File: config.mk
export PLATFORM = asap7
export DESIGN_NAME = csa_stream_accum
export DESIGN_NICKNAME = d
export VERILOG_FILES = /design/src/rtl/csa_stream_accum.sv
export SDC_FILE = /design/constraint.sdc
export NUM_CORES = 1
export LEC_CHECK = 0
export BUFFER_PORTS_ARGS = -buffer_cell BUFx2_ASAP7_75t_R
export CORE_MARGIN = 3
export CORE_UTILIZATION = 55
export CORNER = TC
export DETAILED_ROUTE_END_ITERATION = 7
export PLACE_DENSITY = 0.77
export SLEW_MARGIN = 15
export SYNTH_ARGS = -nofsm -noshare
export SYNTH_HDL_FRONTEND = slang
export SYNTH_SLANG_ARGS = --single-unit
File: constraint.sdc
# times in ps, capacitances in fF
create_clock -name clk -period 440 [get_ports clk]
set_input_delay 88 -clock clk [delete_from_list [all_inputs] [get_ports clk]]
set_output_delay 88 -clock clk [all_outputs]
set_load 3 [all_outputs]
File: src/rtl/csa_stream_accum.sv
// Streaming multi-operand accumulator: beats are folded into redundant (sum, carry)
// registers with 3:2 compressors, and one carry-propagate add resolves each frame.
module csa_stream_accum #(
    parameter int W      = 16,
    parameter int NIN    = 3,
    parameter int GUARD  = 8,
    parameter int SIGNED = 0,
    parameter int ACC_W  = W + $clog2(NIN) + GUARD
) (
    input  logic               clk,
    input  logic               rst_n,
    input  logic               in_valid,
    output logic               in_ready,
    input  logic [NIN*W-1:0]   in_data,
    input  logic               in_last,
    output logic               out_valid,
    input  logic               out_ready,
    output logic [ACC_W-1:0]   out_sum,
    output logic [GUARD:0]     out_beats,
    output logic               out_overflow
);
    localparam int CNT_W = GUARD + 1;
    localparam logic [CNT_W-1:0] CNT_LIM = CNT_W'(1 << GUARD);
    localparam logic [CNT_W-1:0] CNT_MAX = CNT_W'((1 << GUARD) + 1);

    typedef enum logic [1:0] {INIT, ACCUM, RESOLVE, OUTPUT} state_t;

    state_t             state_q, state_d;
    logic [ACC_W-1:0]   s_q, s_d, c_q, c_d;
    logic [CNT_W-1:0]   cnt_q, cnt_d;
    logic               in_ready_q, in_ready_d;
    logic               out_valid_q, out_valid_d;
    logic [ACC_W-1:0]   out_sum_q, out_sum_d;
    logic [CNT_W-1:0]   out_beats_q, out_beats_d;
    logic               out_overflow_q, out_overflow_d;

    logic [ACC_W-1:0]   tree_s, tree_c, next_s, next_c, op;
    logic               accept;

    // Chain of 3:2 compressors: each operand is folded into the running (sum, carry) pair.
    always_comb begin
        tree_s = s_q;
        tree_c = c_q;
        next_s = '0;
        next_c = '0;
        op     = '0;
        for (int k = 0; k < NIN; k++) begin
            if (SIGNED != 0) begin
                op = ACC_W'($signed(in_data[k*W +: W]));
            end else begin
                op = ACC_W'(in_data[k*W +: W]);
            end
            next_s = tree_s ^ tree_c ^ op;
            next_c = ((tree_s & tree_c) | (tree_s & op) | (tree_c & op)) << 1;
            tree_s = next_s;
            tree_c = next_c;
        end
    end

    assign accept = in_valid & in_ready_q;

    always_comb begin
        state_d        = state_q;
        s_d            = s_q;
        c_d            = c_q;
        cnt_d          = cnt_q;
        out_valid_d    = out_valid_q;
        out_sum_d      = out_sum_q;
        out_beats_d    = out_beats_q;
        out_overflow_d = out_overflow_q;
        case (state_q)
            INIT: begin
                state_d = ACCUM;
            end
            ACCUM: begin
                if (accept) begin
                    s_d = tree_s;
                    c_d = tree_c;
                    if (cnt_q != CNT_MAX) begin
                        cnt_d = cnt_q + 1'b1;
                    end
                    if (in_last) begin
                        state_d = RESOLVE;
                    end
                end
            end
            RESOLVE: begin
                out_sum_d      = s_q + c_q;
                out_beats_d    = cnt_q;
                out_overflow_d = (cnt_q > CNT_LIM);
                out_valid_d    = 1'b1;
                state_d        = OUTPUT;
            end
            OUTPUT: begin
                if (out_valid_q && out_ready) begin
                    out_valid_d = 1'b0;
                    s_d         = '0;
                    c_d         = '0;
                    cnt_d       = '0;
                    state_d     = ACCUM;
                end
            end
            default: begin
                state_d = INIT;
            end
        endcase
        // in_ready is registered, so it tracks the state being entered.
        in_ready_d = (state_d == ACCUM);
    end

    always_ff @(posedge clk or negedge rst_n) begin
        if (!rst_n) begin
            state_q        <= INIT;
            s_q            <= '0;
            c_q            <= '0;
            cnt_q          <= '0;
            in_ready_q     <= 1'b0;
            out_valid_q    <= 1'b0;
            out_sum_q      <= '0;
            out_beats_q    <= '0;
            out_overflow_q <= 1'b0;
        end else begin
            state_q        <= state_d;
            s_q            <= s_d;
            c_q            <= c_d;
            cnt_q          <= cnt_d;
            in_ready_q     <= in_ready_d;
            out_valid_q    <= out_valid_d;
            out_sum_q      <= out_sum_d;
            out_beats_q    <= out_beats_d;
            out_overflow_q <= out_overflow_d;
        end
    end

    assign in_ready     = in_ready_q;
    assign out_valid    = out_valid_q;
    assign out_sum      = out_sum_q;
    assign out_beats    = out_beats_q;
    assign out_overflow = out_overflow_q;
endmodule
# Word-level counts from Yosys, hierarchy flattened
# Cells that the tools add are included.
[totals] regBits=101 input_bits=53 output_inout_bits=38 elab_cells=64
[op_classes] n_addsub=2 order_cmp=1 n_eq_ne=8 n_mux=15 bitwise=22 n_reduce_logical=7
[ops] operator="25-bit by 16-bit bitwise AND with 25-bit output" count=6
[ops] operator="25-bit OR" count=6
[ops] operator="26-bit one-hot mux with 2 select lines" count=2
[ops] operator="26-bit 2-to-1 mux" count=3
[ops] operator="26-bit by 16-bit bitwise XOR with 26-bit output" count=3
[ops] operator="26-bit bitwise XOR" count=3
[ops] operator="25-bit bitwise AND" count=3
[ops] operator="9-bit 2-to-1 mux" count=3
[ops] operator="26-bit adder" count=1
[ops] operator="9-bit one-hot mux with 2 select lines" count=1
[ops] operator="9-bit by 1-bit adder with 9-bit output (second input constant)" count=1
[ops] operator="9-bit greater-than comparator (second input constant)" count=1
[ops] operator="9-bit inequality test (second input constant)" count=1
[ops] operator="2-bit one-hot mux with 4 select lines" count=1
[ops] operator="2-bit 2-to-1 mux" count=3
[ops] operator="2-bit inequality test (second input constant)" count=3
[ops] operator="2-bit by 1-bit equality test with 1-bit output (second input constant)" count=2
[ops] operator="2-bit equality test (second input constant)" count=2
[ops] operator="4-bit AND reduction" count=1
[ops] operator="2-bit nonzero test" count=2
[ops] operator="3-bit AND reduction" count=1
[ops] operator="2-bit logical NOT" count=1
[ops] operator="1-bit one-hot mux with 2 select lines" count=1
[ops] operator="2-bit AND reduction" count=1
[ops] operator="other kinds (3)" count=3

# Longest topological paths before layout
# Gate-level depths: netlist of run 1.
[depth] depth_word=11 depth_mapped=9 mapped_depth_nobuf=9

# Least setup slack after synthesis of run 1
# Ideal clock, no wire load.
[synth_path] kind="flip-flop to flip-flop" startpoint="register s_q[1]" endpoint="register out_sum_q[21] (netlist: out_sum[21])" setup_ps=8.5 arrival_ps=367.5 t_required_ps=431.5 slack_ps=64.0 stages_incl_launch_ff=10 path_buffers=0 synth_period_minus_slack_ps=376.0 path_cell_list="DFFASRHQNx1 NOR2x1 FAx1 MAJx2 MAJx2 OA21x2 OA21x2 OA21x2 OR5x1 OA211x2"
[synth_via] elab_chain_len=1
[synth_lines] item="start, declared" line="29" source="logic [ACC_W-1:0] s_q, s_d, c_q, c_d;"
[synth_lines] item="start signal, assigned" line="114" source="s_q <= '0;"
[synth_lines] item="start signal, assigned" line="124" source="s_q <= s_d;"
[synth_lines] item="26-bit adder" line="88" source="out_sum_d = s_q + c_q;"
[synth_lines] item="end signal, assigned" line="129" source="out_sum_q <= out_sum_d;"
[synth_lines] item="end, declared" line="33" source="logic [ACC_W-1:0] out_sum_q, out_sum_d;"
# Every way passes these cells.
# A chain may end at the register's enable or synchronous reset.

# Worst setup path after layout of run 1
[layout_path] startpoint="register c_q[1]" endpoint="register out_sum_q[21] (netlist: out_sum[21])"
[layout_via] elab_chain_len=1
[layout_lines] item="start, declared" line="29"
[layout_lines] item="start signal, assigned" line="115" source="c_q <= '0;"
[layout_lines] item="start signal, assigned" line="125" source="c_q <= c_d;"
[layout_lines] item="26-bit adder" line="88"
# Every way passes these cells.

==> results of run 1 <==
==> metrics by stage <==
stage / total power [mW] / utilization / area [µm²]
finish: 2.12 / 0.657 / 123
global route: 2.21 / 0.657 / 123
CTS: 2.13 / 0.657 / 123
detailed placement: 1.98 / 0.642 / 121
global placement: 1.97 / 0.642 / 121
floorplan: 1.79 / - / 112
==> logic make-up (layout without fill, tap and decap cells) <==
kind of cell,after synthesis,count (layout)
AO/OA/AOI/OAI,187,187
other,1,100
flip-flops,100,100
adder cells (fa/ha/maj),64,64
buffers and inverters,179,269
XOR/XNOR,88,88
AND/OR/NAND/NOR,161,161
==> Yosys cell counts, types with 2 or more instances <==
library cell,number,area (µm²)
AND4x1,8,0.816
NOR3x1,3,0.481
AND2x2,33,2.89
BUFx2,26,1.90
BUFx6f,2,0.292
XOR2x2,43,6.90
OA21x2,52,5.31
OR5x1,2,0.233
AO21x1,47,4.11
AO22x1,20,2.62
OR2x2,18,1.57
OA211x2,5,0.583
NAND2x1,41,3.59
OR4x1,6,0.612
XNOR2x2,45,7.22
AO211x2,2,0.467
DFFASRHQNx1,100,37.9
AND3x1,15,1.31
INVx1,150,6.56
AO32x1,10,1.17
NAND3x1,2,0.321
FAx1,36,7.35
MAJx2,28,3.67
OAI22x1,21,3.06
AO221x1,4,0.583
OR3x1,15,1.31
AOI21x1,5,0.583
NOR2x1,14,1.22
OAI21x1,18,2.10
==> power groups by stage <==
stage | clock [mW] | combinational, mW | sequential (mW)
after floorplan | 0 | 1.25 | 0.540
after global placement | 0 | 1.41 | 0.564
after detailed placement | 0 | 1.42 | 0.565
after CTS | 0.156 | 1.42 | 0.557
after global routing | 0.164 | 1.48 | 0.566
final | 0.154 | 1.41 | 0.556
==> cell type report <==
class,instances,share of cell area
tie,100,0.0354
multi-input combinational,500,0.496
clock buffer,9,0.00744
tap,100,0.0236
timing repair buffer,102,0.0627
inverter,151,0.0536
clock inverter,7,0.0148
sequential,100,0.307
==> per-layer routing <==
| layer | vias to the layer above | track usage | wire length (µm) |
|---|---|---|---|
| M4 | 54 | 0.0241 | 241 |
| M2 | 4048 | 0.144 | 789 |
| M6 | 0 | 0 | 0 |
| M1 | 2726 | - | - |
| M3 | 399 | 0.121 | 995 |
| M7 | - | 0 | 0 |
| M5 | 0 | 0.0209 | 89 |
==> flip-flops by register name, summed over array words and instances (netlist names) <==
signal / flops
c_q: 25
cnt_q: 9
in_ready: 1
out_beats: 9
out_overflow: 1
out_sum: 26
out_valid: 1
s_q: 26
state_q: 2
==> placed cells by master (no fill, tap or decap), types with 20 or more instances in the layout <==
cell type and n:
BUFx2 89, AO22x1 20, NAND2x1 41, INVx1 150, MAJx2 28, AO21x1 47
XOR2x2 43, FAx1 36, DFFASRHQNx1 100, OAI22x1 21, OA21x2 52, AND2x2 33
TIEHIx1 100, XNOR2x2 45
==> worst min path at each step <==
stage	end	slack [ps]	from	cells after the start
finish	state_q[0]	22	in_last	2
global placement	out_sum[4]	70	out_sum[4]	2
detailed placement	out_sum[4]	70	out_sum[4]	2
CTS	state_q[0]	22	in_last	2
floorplan	c_q[10]	67	rst_n	0
global route	state_q[0]	19	in_last	2
==> summary.md, run 1 <==
| Metric | Value |
|---|---|
| Ys Warns | `1` |
| Detailed placer's ending HPWL | `1.71 mm` |
| Die H | `20.0 µm` |
| Final hold vios | `0` |
| PortBufs | `90` |
| Fill cell count | `1038` |
| Worst-Skew Late Latency | `71 ps` |
| Post-Syn Area | `108 µm²` |
| Compound-gate portion of the synthesized area | `0.196` |
| Register bit total from synthesis | `100` |
| Crit path to | `out_sum[21]` |
| DR vias | `7227` |
| Fmax | `2560 MHz` |
| Multi-input logic area | `61.2 µm²` |
| Final nets | `1053` |
| Reg clk slew, reported paths | `33 ps` |
| Full die area | `400 µm²` |
| Post-route setup TNS | `0 ps` |
| Max-cap violation count | `0` |
| Worst-Margin Slew | `136 ps` |
| Total track usage | `0.0636` |
| Area delta synth->final | `14.4%` |
| DRC Markers | `0` |
| Largest net degree at the start of global routing | `63` |
| Switching part of the total | `0.434` |
| Clk_skew | `6.76 ps` |
| Share of cells above drive strength 1 | `0.362` |
| Setup Fix Bufs, Post-CTS | `0` |
| Slowest CP cell | `DFFASRHQNx1` |
| DRC violation total after the first TritonRoute iteration | `216` |
| Area share of xor/xnor cells in the synthesized design | `0.131` |
| Arr. time, crit path | `454 ps` |
| Vias in the first global route | `6772` |
| CP max stage delay | `86 ps` |
| First-pass GRT wire length | `3.39 mm` |
| P_int | `1.20 mW` |
| FF-to-FF path depth | `9` |
| Initial Util | `0.574` |
| IO Count | `91` |
| Primary FF master, synth | `DFFASRHQNx1` |
| Mean Syn Cell Area | `0.138 µm²` |
| Status | `finished, final reports clean` |
| CTS tree | `built` |
| Dpl cells | `1053` |
| Cell Pwr Density | `17200 nW/µm²` |
| Clock network power share | `0.073` |
| Crit Path Category | `flip-flop to flip-flop` |
| Post-cts resize count | `0` |
| RR Endpoint | `out_sum[21]` |
| Final Slew Violations | `0` |
| Crit end category | `flip-flop` |
| Setup Viol. Count Final | `0` |
| Psw | `0.921 mW` |
| CTS Buffer Depth | `2` |
| CTS sink count | `100` |
| Flop2flop setup slack | `50 ps` |
| Routed Wire Length | `2.12 mm` |
| Buffers and inverters on the worst path | `0` |
| CP Cell Sequence | `NOR2x1, FAx1, MAJx2, MAJx2, OA21x2, OA21x2, OA21x2, OR5x1, OA211x2` |
| H-tree depth | `3` |
| Hold Path Class | `input pin to flip-flop` |
| RSZ-0062 raised after global routing | `no` |
| P_leak | `82.9 nW` |
| Inserted Clock Buffers | `9` |
| Clock root buffer master | `BUFx4` |
| Die extent in x | `20.0 µm` |
| Register area | `37.9 µm²` |
| Crit path launch type | `flip-flop` |
| Worst Hold Slack | `22.5 ps` |
| Synthesized instance count | `780` |
| Ys async rst share | `1.00` |
| Routed Antenna Nets | `0` |
| Top cell by count, worst path | `OA21x2` |
| Non-filler instance count after layout | `1069` |
| GRT overflow | `0` |
| Sequential share of power | `0.262` |
| Fin crit share | `0.887` |
| Top cell family by delay on the critical path | `compound AO/OA/AOI/OAI gates` |
| Req. time, crit path | `504 ps` |
| First drt pass iteration count | `4` |
| Routability cong. | `0.547` |
| Adder-cell share of the synthesized area | `0.102` |
| Critical Path Stages | `9` |
| Num rows | `50` |
| Comb pwr share | `0.665` |
| DR vias/cell | `6.76` |
| Hold_buf cts | `0` |
| Core Area | `188 µm²` |
| Combinational family with the most area after synthesis | `compound AO/OA/AOI/OAI gates` |
| Pre-CTS setup slack | `56.4 ps` |
| # diodes | `0` |
| Worst-path maximum fanout | `5` |
| Worst vdd ir | `4.48 mV` |
| Synthesized-area fraction occupied by and/or/nand/nor cells | `0.138` |
| Register area share after synthesis | `0.351` |
| Routed length per instance | `1.98 µm` |
| Final min period | `390 ps` |
| Worst slew margin | `0.576` |
| Final worst slack | `49.9 ps` |
| Critical R2R Launch | `c_q[1]` |
| Worst setup path startpoint | `c_q[1]` |
| Cell variety after synth | `38` |
No activity file was read; power rests on OpenSTA's default activity.
==> run 2: changes to the inputs <==
--- a/config.mk
+++ b/config.mk
@@ -7,10 +7,10 @@
 export LEC_CHECK = 0
 export BUFFER_PORTS_ARGS = -buffer_cell BUFx2_ASAP7_75t_R
 export CORE_MARGIN = 3
-export CORE_UTILIZATION = 55
+export CORE_UTILIZATION = 54
 export CORNER = TC
 export DETAILED_ROUTE_END_ITERATION = 7
-export PLACE_DENSITY = 0.77
+export PLACE_DENSITY = 0.79
 export SLEW_MARGIN = 15
 export SYNTH_ARGS = -nofsm -noshare
 export SYNTH_HDL_FRONTEND = slang
==> constraint.sdc (replaced) <==
# times in ps, capacitances in fF
create_clock -name clk -period 330 [get_ports clk]
set_input_delay 66 -clock clk [delete_from_list [all_inputs] [get_ports clk]]
set_output_delay 66 -clock clk [all_outputs]
set_load 3 [all_outputs]
==> run 2 against run 1 <==
  * The run now ends with setup timing unresolved
  * First-iteration DRC count shrank 15%
  * Clock skew shrank 0.68 ps
  * Register-to-register slack lost 72 ps
  * Routed wire length grew 4.3%
  * Highest routed layer unchanged
==> summary.md, run 2 (synthesized netlist as in run 1, its figures left out) <==
| Metric | Value |
|---|---|
| Routability cong. | `0.567 (+3.7%)` |
| Inserted Clock Buffers | `9 (unchanged)` |
| Worst Hold Slack | `15.5 ps (-6.98 ps)` |
| Final core occ | `0.670 (+0.0130)` |
| Final hold vios | `0 (unchanged)` |
| Failing checks | `setup timing` |
| Initial Util | `0.556 (-0.0177)` |
| Worst setup path startpoint | `s_q[1]` |
| Routed length per instance | `1.93 µm (-2.5%)` |
| Pre-CTS setup slack | `-21.0 ps (-77.4 ps)` |
| Cell Pwr Density | `23200 nW/µm² (+35%)` |
| Max-cap violation count | `0 (unchanged)` |
| Non-filler instance count after layout | `1144 (+7.0%)` |
| Share of cells above drive strength 1 | `0.407 (+0.0447)` |
| Routed Antenna Nets | `0 (unchanged)` |
| Num rows | `51 (+2.0%)` |
| First-pass GRT wire length | `3.54 mm (+4.3%)` |
| Core Area | `194 µm² (+3.2%)` |
| Crit path to | `out_sum[15]` |
| IO Count | `91 (unchanged)` |
| Worst slew margin | `0.255 (-0.321)` |
| First drt pass iteration count | `4 (unchanged)` |
| Worst-Margin Slew | `238 ps (+103 ps)` |
| Worst-path maximum fanout | `4 (-1)` |
| Worst vdd ir | `5.70 mV (+27%)` |
| Setup Viol. Count Final | `9 (+9)` |
| Routed Wire Length | `2.21 mm (+4.3%)` |
| Detailed placer's ending HPWL | `1.75 mm (+2.4%)` |
| Full die area | `406 µm² (+1.3%)` |
| Fin crit share | `1.07 (+0.180)` |
| Total track usage | `0.0658 (+0.00223)` |
| Req. time, crit path | `382 ps (-122 ps)` |
| DRC Markers | `0 (unchanged)` |
| Final min period | `352 ps (-38.2 ps)` |
| Most common cell after layout, fill and taps aside | `INVx1` |
| Largest net degree at the start of global routing | `101 (+60%)` |
| P_leak | `94.1 nW (+14%)` |
| Flop2flop setup slack | `-22 ps (-72 ps)` |
| Dpl cells | `1111 (+5.5%)` |
| Clock root buffer master | `BUFx4` |
| Die H | `20.1 µm (+0.64%)` |
| Critical R2R Launch | `s_q[1]` |
| Fmax | `2840 MHz (+11%)` |
| Vias in the first global route | `7173 (+5.9%)` |
| Clk_skew | `6.08 ps (-0.677 ps)` |
| Crit path launch type | `flip-flop` |
| CTS tree | `built` |
| Post-route setup TNS | `-131 ps (-131 ps)` |
| DR vias/cell | `6.61 (-2.2%)` |
| PortBufs | `90 (unchanged)` |
| RSZ-0062 raised after global routing | `yes` |
| Hold Path Class | `input pin to async pin` |
| Die extent in x | `20.1 µm (+0.64%)` |
| DRC violation total after the first TritonRoute iteration | `184 (-15%)` |
| Area delta synth->final | `20.4%` |
| Final nets | `1126 (+6.9%)` |
| FF-to-FF path depth | `10 (+1)` |
| Reg clk slew, reported paths | `33 ps (about the same)` |
| # diodes | `0 (unchanged)` |
| H-tree depth | `3 (unchanged)` |
| Final worst slack | `-21.9 ps (-71.8 ps)` |
| CTS sink count | `100 (unchanged)` |
| Most frequent cells in the layout | `INVx1 (150), DFFASRHQNx1 (100), TIEHIx1 (100), BUFx2 (90), BUFx3 (79)` |
| Worst-Skew Late Latency | `70 ps (about the same)` |
| Crit Path Category | `flip-flop to flip-flop` |
| GRT overflow | `0 (unchanged)` |
| DR vias | `7561 (+4.6%)` |
| CTS Buffer Depth | `2 (unchanged)` |
| Arr. time, crit path | `404 ps (-50 ps)` |
| RR Endpoint | `out_sum[15]` |
| Status | `finished, violations left` |
| Final Slew Violations | `0 (unchanged)` |
| Crit end category | `flip-flop` |
## run 2: worst max-delay path, stage by stage, from the launching register on
cell and delay, ps:
DFFASRHQNx1 70, NOR2x1 23, FAx1 29, MAJx2 36, MAJx2 31, OA21x2 27, OA21x2 26, BUFx6f 19
OA21x2 23, XNOR2x2 28, OA21x2 21
## run 2: what timing repair did
action | in CTS | in global routing
setup endpoints to repair | 12 | 15
hold endpoints to repair | 0 | 1
pin swaps | 9 | 14
gates resized for setup | 1 | 0
setup buffers | 9 | 8
hold buffers | 0 | 1
## run 2: layout make-up
| type | count | area [µm²] |
|---|---|---|
| clock buffers | 9 | 0.919 |
| clock inverters | 7 | 1.62 |
| fillers | 1015 | 64.1 |
| inverters | 151 | 6.62 |
| multi-input cells | 500 | 61.2 |
| flip-flops and latches | 100 | 37.9 |
| well taps | 102 | 2.97 |
| tie cells | 100 | 4.37 |
| repair buffers | 175 | 14.3 |
## run 2: report_power, final
group	internal [mW]	total, mW	switching (mW)
Clock	0.0660	0.209	0.143
Sequential	0.546	0.671	0.125
Combinational	1.13	2.13	1.01
## run 2: worst min path at each step
stage / from / end / slack (ps) / depth (start not counted)
2_1_floorplan: rst_n / c_q[10] / 45 / 0
3_3_place_gp: out_sum[4] / out_sum[4] / 70 / 2
6_report: rst_n / s_q[22] / 16 / 2
5_1_grt: out_ready / out_valid / 13 / 3
3_5_place_dp: out_sum[4] / out_sum[4] / 70 / 2
4_1_cts: in_last / state_q[0] / 0.5 / 2
## run 2: per-stage QoR
step	total power [mW]	cell area (µm²)
2_1_floorplan	2.39	112
3_3_place_gp	2.74	126
3_5_place_dp	2.77	126
4_1_cts	3.00	129
5_1_grt	3.14	130
6_report	3.01	130
## run 2: layer usage
metal	vias to the layer above	wire length, µm	global-route usage
M2	4216	781	0.146
M1	2873	-	-
M7	-	0	0
M4	60	272	0.0217
M3	412	1080	0.133
M6	0	0	0
M5	0	77	0.0198
==> run 3: changes to the inputs <==
--- a/config.mk
+++ b/config.mk
@@ -9,6 +9,7 @@
 export CORE_MARGIN = 3
 export CORE_UTILIZATION = 54
 export CORNER = TC
+export CTS_BUF_LIST = BUFx8_ASAP7_75t_R BUFx16f_ASAP7_75t_R
 export DETAILED_ROUTE_END_ITERATION = 7
 export PLACE_DENSITY = 0.79
 export SLEW_MARGIN = 15
==> run 3 against run 2 <==
  * The flow still finishes with violations (setup timing)
  * Die area stayed put
  * Sequential power hardly changed
  * Flip-flop and latch count stayed put
  * Via count stayed put
  * Power is 1.5% higher
  * Worst hold slack better by 4.9 ps
  * Critical endpoint is now out_sum[13]
==> summary.md, run 3 (synthesized netlist as in run 1, its figures left out) <==
| Metric | Value |
|---|---|
| Status | `finished, violations left` |
| Failing checks | `setup timing` |
| Crit path to | `out_sum[13]` |
| Area delta synth->final | `20.8%` |
| Setup Viol. Count Final | `8 (-1)` |
| Hold Path Class | `input pin to flip-flop` |
| DRC Markers | `0 (unchanged)` |
| CTS tree | `built` |
| Reg clk slew, reported paths | `21 ps (-12 ps)` |
| Final hold vios | `0 (unchanged)` |
| Worst setup path startpoint | `s_q[1]` |
| Req. time, crit path | `369 ps (-13 ps)` |
| Share of cells above drive strength 1 | `0.406 (-0.00114)` |
| Cell Pwr Density | `23500 nW/µm² (+1.2%)` |
| P_leak | `94.8 nW (+0.72%)` |
| DRC violation total after the first TritonRoute iteration | `147 (-20%)` |
| Slowest CP cell | `DFFASRHQNx1` |
| Die extent in x | `20.1 µm (unchanged)` |
| Clk_skew | `5.23 ps (-0.852 ps)` |
| CTS Buffer Depth | `2 (unchanged)` |
| First-pass GRT wire length | `3.54 mm (about the same)` |
| Worst-Skew Late Latency | `58 ps (-12 ps)` |
| M4 WL | `285 µm (+4.8%)` |
| Top layer in use | `M5` |
| Register area | `37.9 µm² (unchanged)` |
| Worst vdd ir | `5.90 mV (+3.6%)` |
| CTS sink count | `100 (unchanged)` |
| Crit Path Category | `flip-flop to flip-flop` |
| Arr. time, crit path | `391 ps (-13 ps)` |
| # diodes | `0 (unchanged)` |
| Fill cell count | `1013 (-0.20%)` |
| First drt pass iteration count | `4 (unchanged)` |
| Worst-Margin Slew | `219 ps (-19.5 ps)` |
| Total track usage | `0.0659 (+0.0000673)` |
| Num rows | `51 (unchanged)` |
| Critical Path Stages | `10 (unchanged)` |
| Clock network power share | `0.083 (+0.014)` |
| RR Endpoint | `out_sum[13]` |
| Detailed placer's ending HPWL | `1.75 mm (unchanged)` |
| IO Count | `91 (unchanged)` |
| Top cell by count, worst path | `OA21x2` |
| Final nets | `1124 (-0.18%)` |
| Fmax | `2840 MHz (about the same)` |
| Core Area | `194 µm² (unchanged)` |
| Crit end category | `flip-flop` |
| Non-filler instance count after layout | `1142 (-0.17%)` |
| Worst Hold Slack | `20.4 ps (+4.89 ps)` |
| Initial Util | `0.556 (unchanged)` |
| Multi-input logic area | `61.2 µm² (unchanged)` |
| Buffers and inverters on the worst path | `1 (unchanged)` |
| Worst-path maximum fanout | `3 (-1)` |
| Post-cts resize count | `0 (-1)` |
| Psw | `1.28 mW (+0.19%)` |
| WHS Path Cells | `2` |
| Crit path launch type | `flip-flop` |
| P_int | `1.78 mW (+2.5%)` |
| DR vias/cell | `6.62 (+0.18%)` |
| Most common cell after layout, fill and taps aside | `INVx1` |
| Inserted Clock Buffers | `9 (unchanged)` |
| Comb pwr share | `0.697 (-0.011)` |
| Worst slew margin | `0.316 (+0.0609)` |
| Full die area | `406 µm² (unchanged)` |
| Max-cap violation count | `0 (unchanged)` |
| Critical R2R Launch | `s_q[1]` |
| Die H | `20.1 µm (unchanged)` |
| CP Cell Sequence | `NOR2x1, FAx1, MAJx2, MAJx2, OA21x2, OA21x2, OA21x2, BUFx3, XNOR2x2, OA21x2` |
| Routed M2 length | `775 µm (-0.77%)` |
| Vias in the first global route | `7169 (-0.056%)` |
| Flop2flop setup slack | `-22 ps (about the same)` |
| PortBufs | `90 (unchanged)` |
| FF-to-FF path depth | `10 (unchanged)` |
| Largest net degree at the start of global routing | `101 (unchanged)` |
| DR vias | `7561 (unchanged)` |
| Final min period | `352 ps (-0.129 ps)` |
| Final worst slack | `-21.7 ps (+0.129 ps)` |
| M3 routed WL | `1.08 mm (+0.84%)` |
| Routability cong. | `0.567 (unchanged)` |
| Most frequent cells in the layout | `INVx1 (150), DFFASRHQNx1 (100), TIEHIx1 (100), BUFx2 (89), BUFx3 (79)` |
| Switching part of the total | `0.417 (-0.00545)` |
| H-tree depth | `3 (unchanged)` |
| GRT overflow | `0 (unchanged)` |
| CP max stage delay | `67 ps (-3 ps)` |
| Top cell family by delay on the critical path | `compound AO/OA/AOI/OAI gates` |
| Routed Antenna Nets | `0 (unchanged)` |
| Routed Wire Length | `2.21 mm (about the same)` |
| Fin crit share | `1.07 (about the same)` |
| Dpl cells | `1111 (unchanged)` |
| Sequential share of power | `0.220 (-0.003)` |
| RSZ-0062 raised after global routing | `yes` |
| Clock root buffer master | `BUFx8` |
| Routed length per instance | `1.93 µm (about the same)` |
| Final Slew Violations | `0 (unchanged)` |
[run 3: changes by cell type in the layout (fill, tap and decap cells not counted), sizes merged]
cell,change
BUF,-2
[run 3: worst min path at each step]
stage,from,to,slack [ps]
detailed placement,out_sum[4],out_sum[4],70
floorplan,rst_n,c_q[10],45
global route,in_last,state_q[0],17
finish,in_last,state_q[0],20
CTS,in_last,state_q[0],18
global placement,out_sum[4],out_sum[4],70
[run 3: what timing repair did]
item | in CTS | in global routing
setup buffers | 7 | 9
endpoints found under the setup margin | 11 | 16
hold buffers | 0 | 0
pin swaps | 9 | 13
[run 3: power groups by stage]
| stage | Combinational, mW | Sequential [mW] | Clock, mW |
|---|---|---|---|
| global route | 2.23 | 0.684 | 0.268 |
| finish | 2.13 | 0.673 | 0.255 |
| CTS | 2.11 | 0.678 | 0.257 |
| detailed placement | 2.08 | 0.688 | 0 |
| floorplan | 1.67 | 0.720 | 0 |
| global placement | 2.06 | 0.686 | 0 |
[run 3: worst reg2reg max path: stages, from the launching register on]
cell	delay, ps
DFFASRHQNx1	67
NOR2x1	23
FAx1	29
MAJx2	36
MAJx2	31
OA21x2	27
OA21x2	25
OA21x2	27
BUFx3	19
XNOR2x2	28
OA21x2	21
[run 3: final cells by class]
class | instances | share of cell area
Sequential cell | 100 | 0.291
Timing Repair Buffer | 173 | 0.108
Multi-Input combinational cell | 500 | 0.469
Clock inverter | 7 | 0.0124
Tap cell | 102 | 0.0228
Tie cell | 100 | 0.0335
Inverter | 151 | 0.0508
Clock buffer | 9 | 0.0121
[run 3: stage by stage]
stage | total power, mW | worst slack, ps | utilization | instance area (µm²) | TNS (ps)
floorplan | 2.39 | -45.9 | - | 112 | -180
global placement | 2.74 | -12.1 | 0.648 | 126 | -52.8
detailed placement | 2.77 | -21.0 | 0.648 | 126 | -119
CTS | 3.04 | -21.1 | 0.668 | 130 | -117
global route | 3.18 | -28.4 | 0.672 | 130 | -184
finish | 3.06 | -21.7 | 0.672 | 130 | -115
[run 3: metal layers]
| layer | vias to the layer above | track usage |
|---|---|---|
| M5 | 0 | 0.0154 |
| M6 | 0 | 0 |
| M2 | 4223 | 0.146 |
| M4 | 47 | 0.0246 |
| M7 | - | 0 |
| M1 | 2869 | - |
| M3 | 422 | 0.134 |
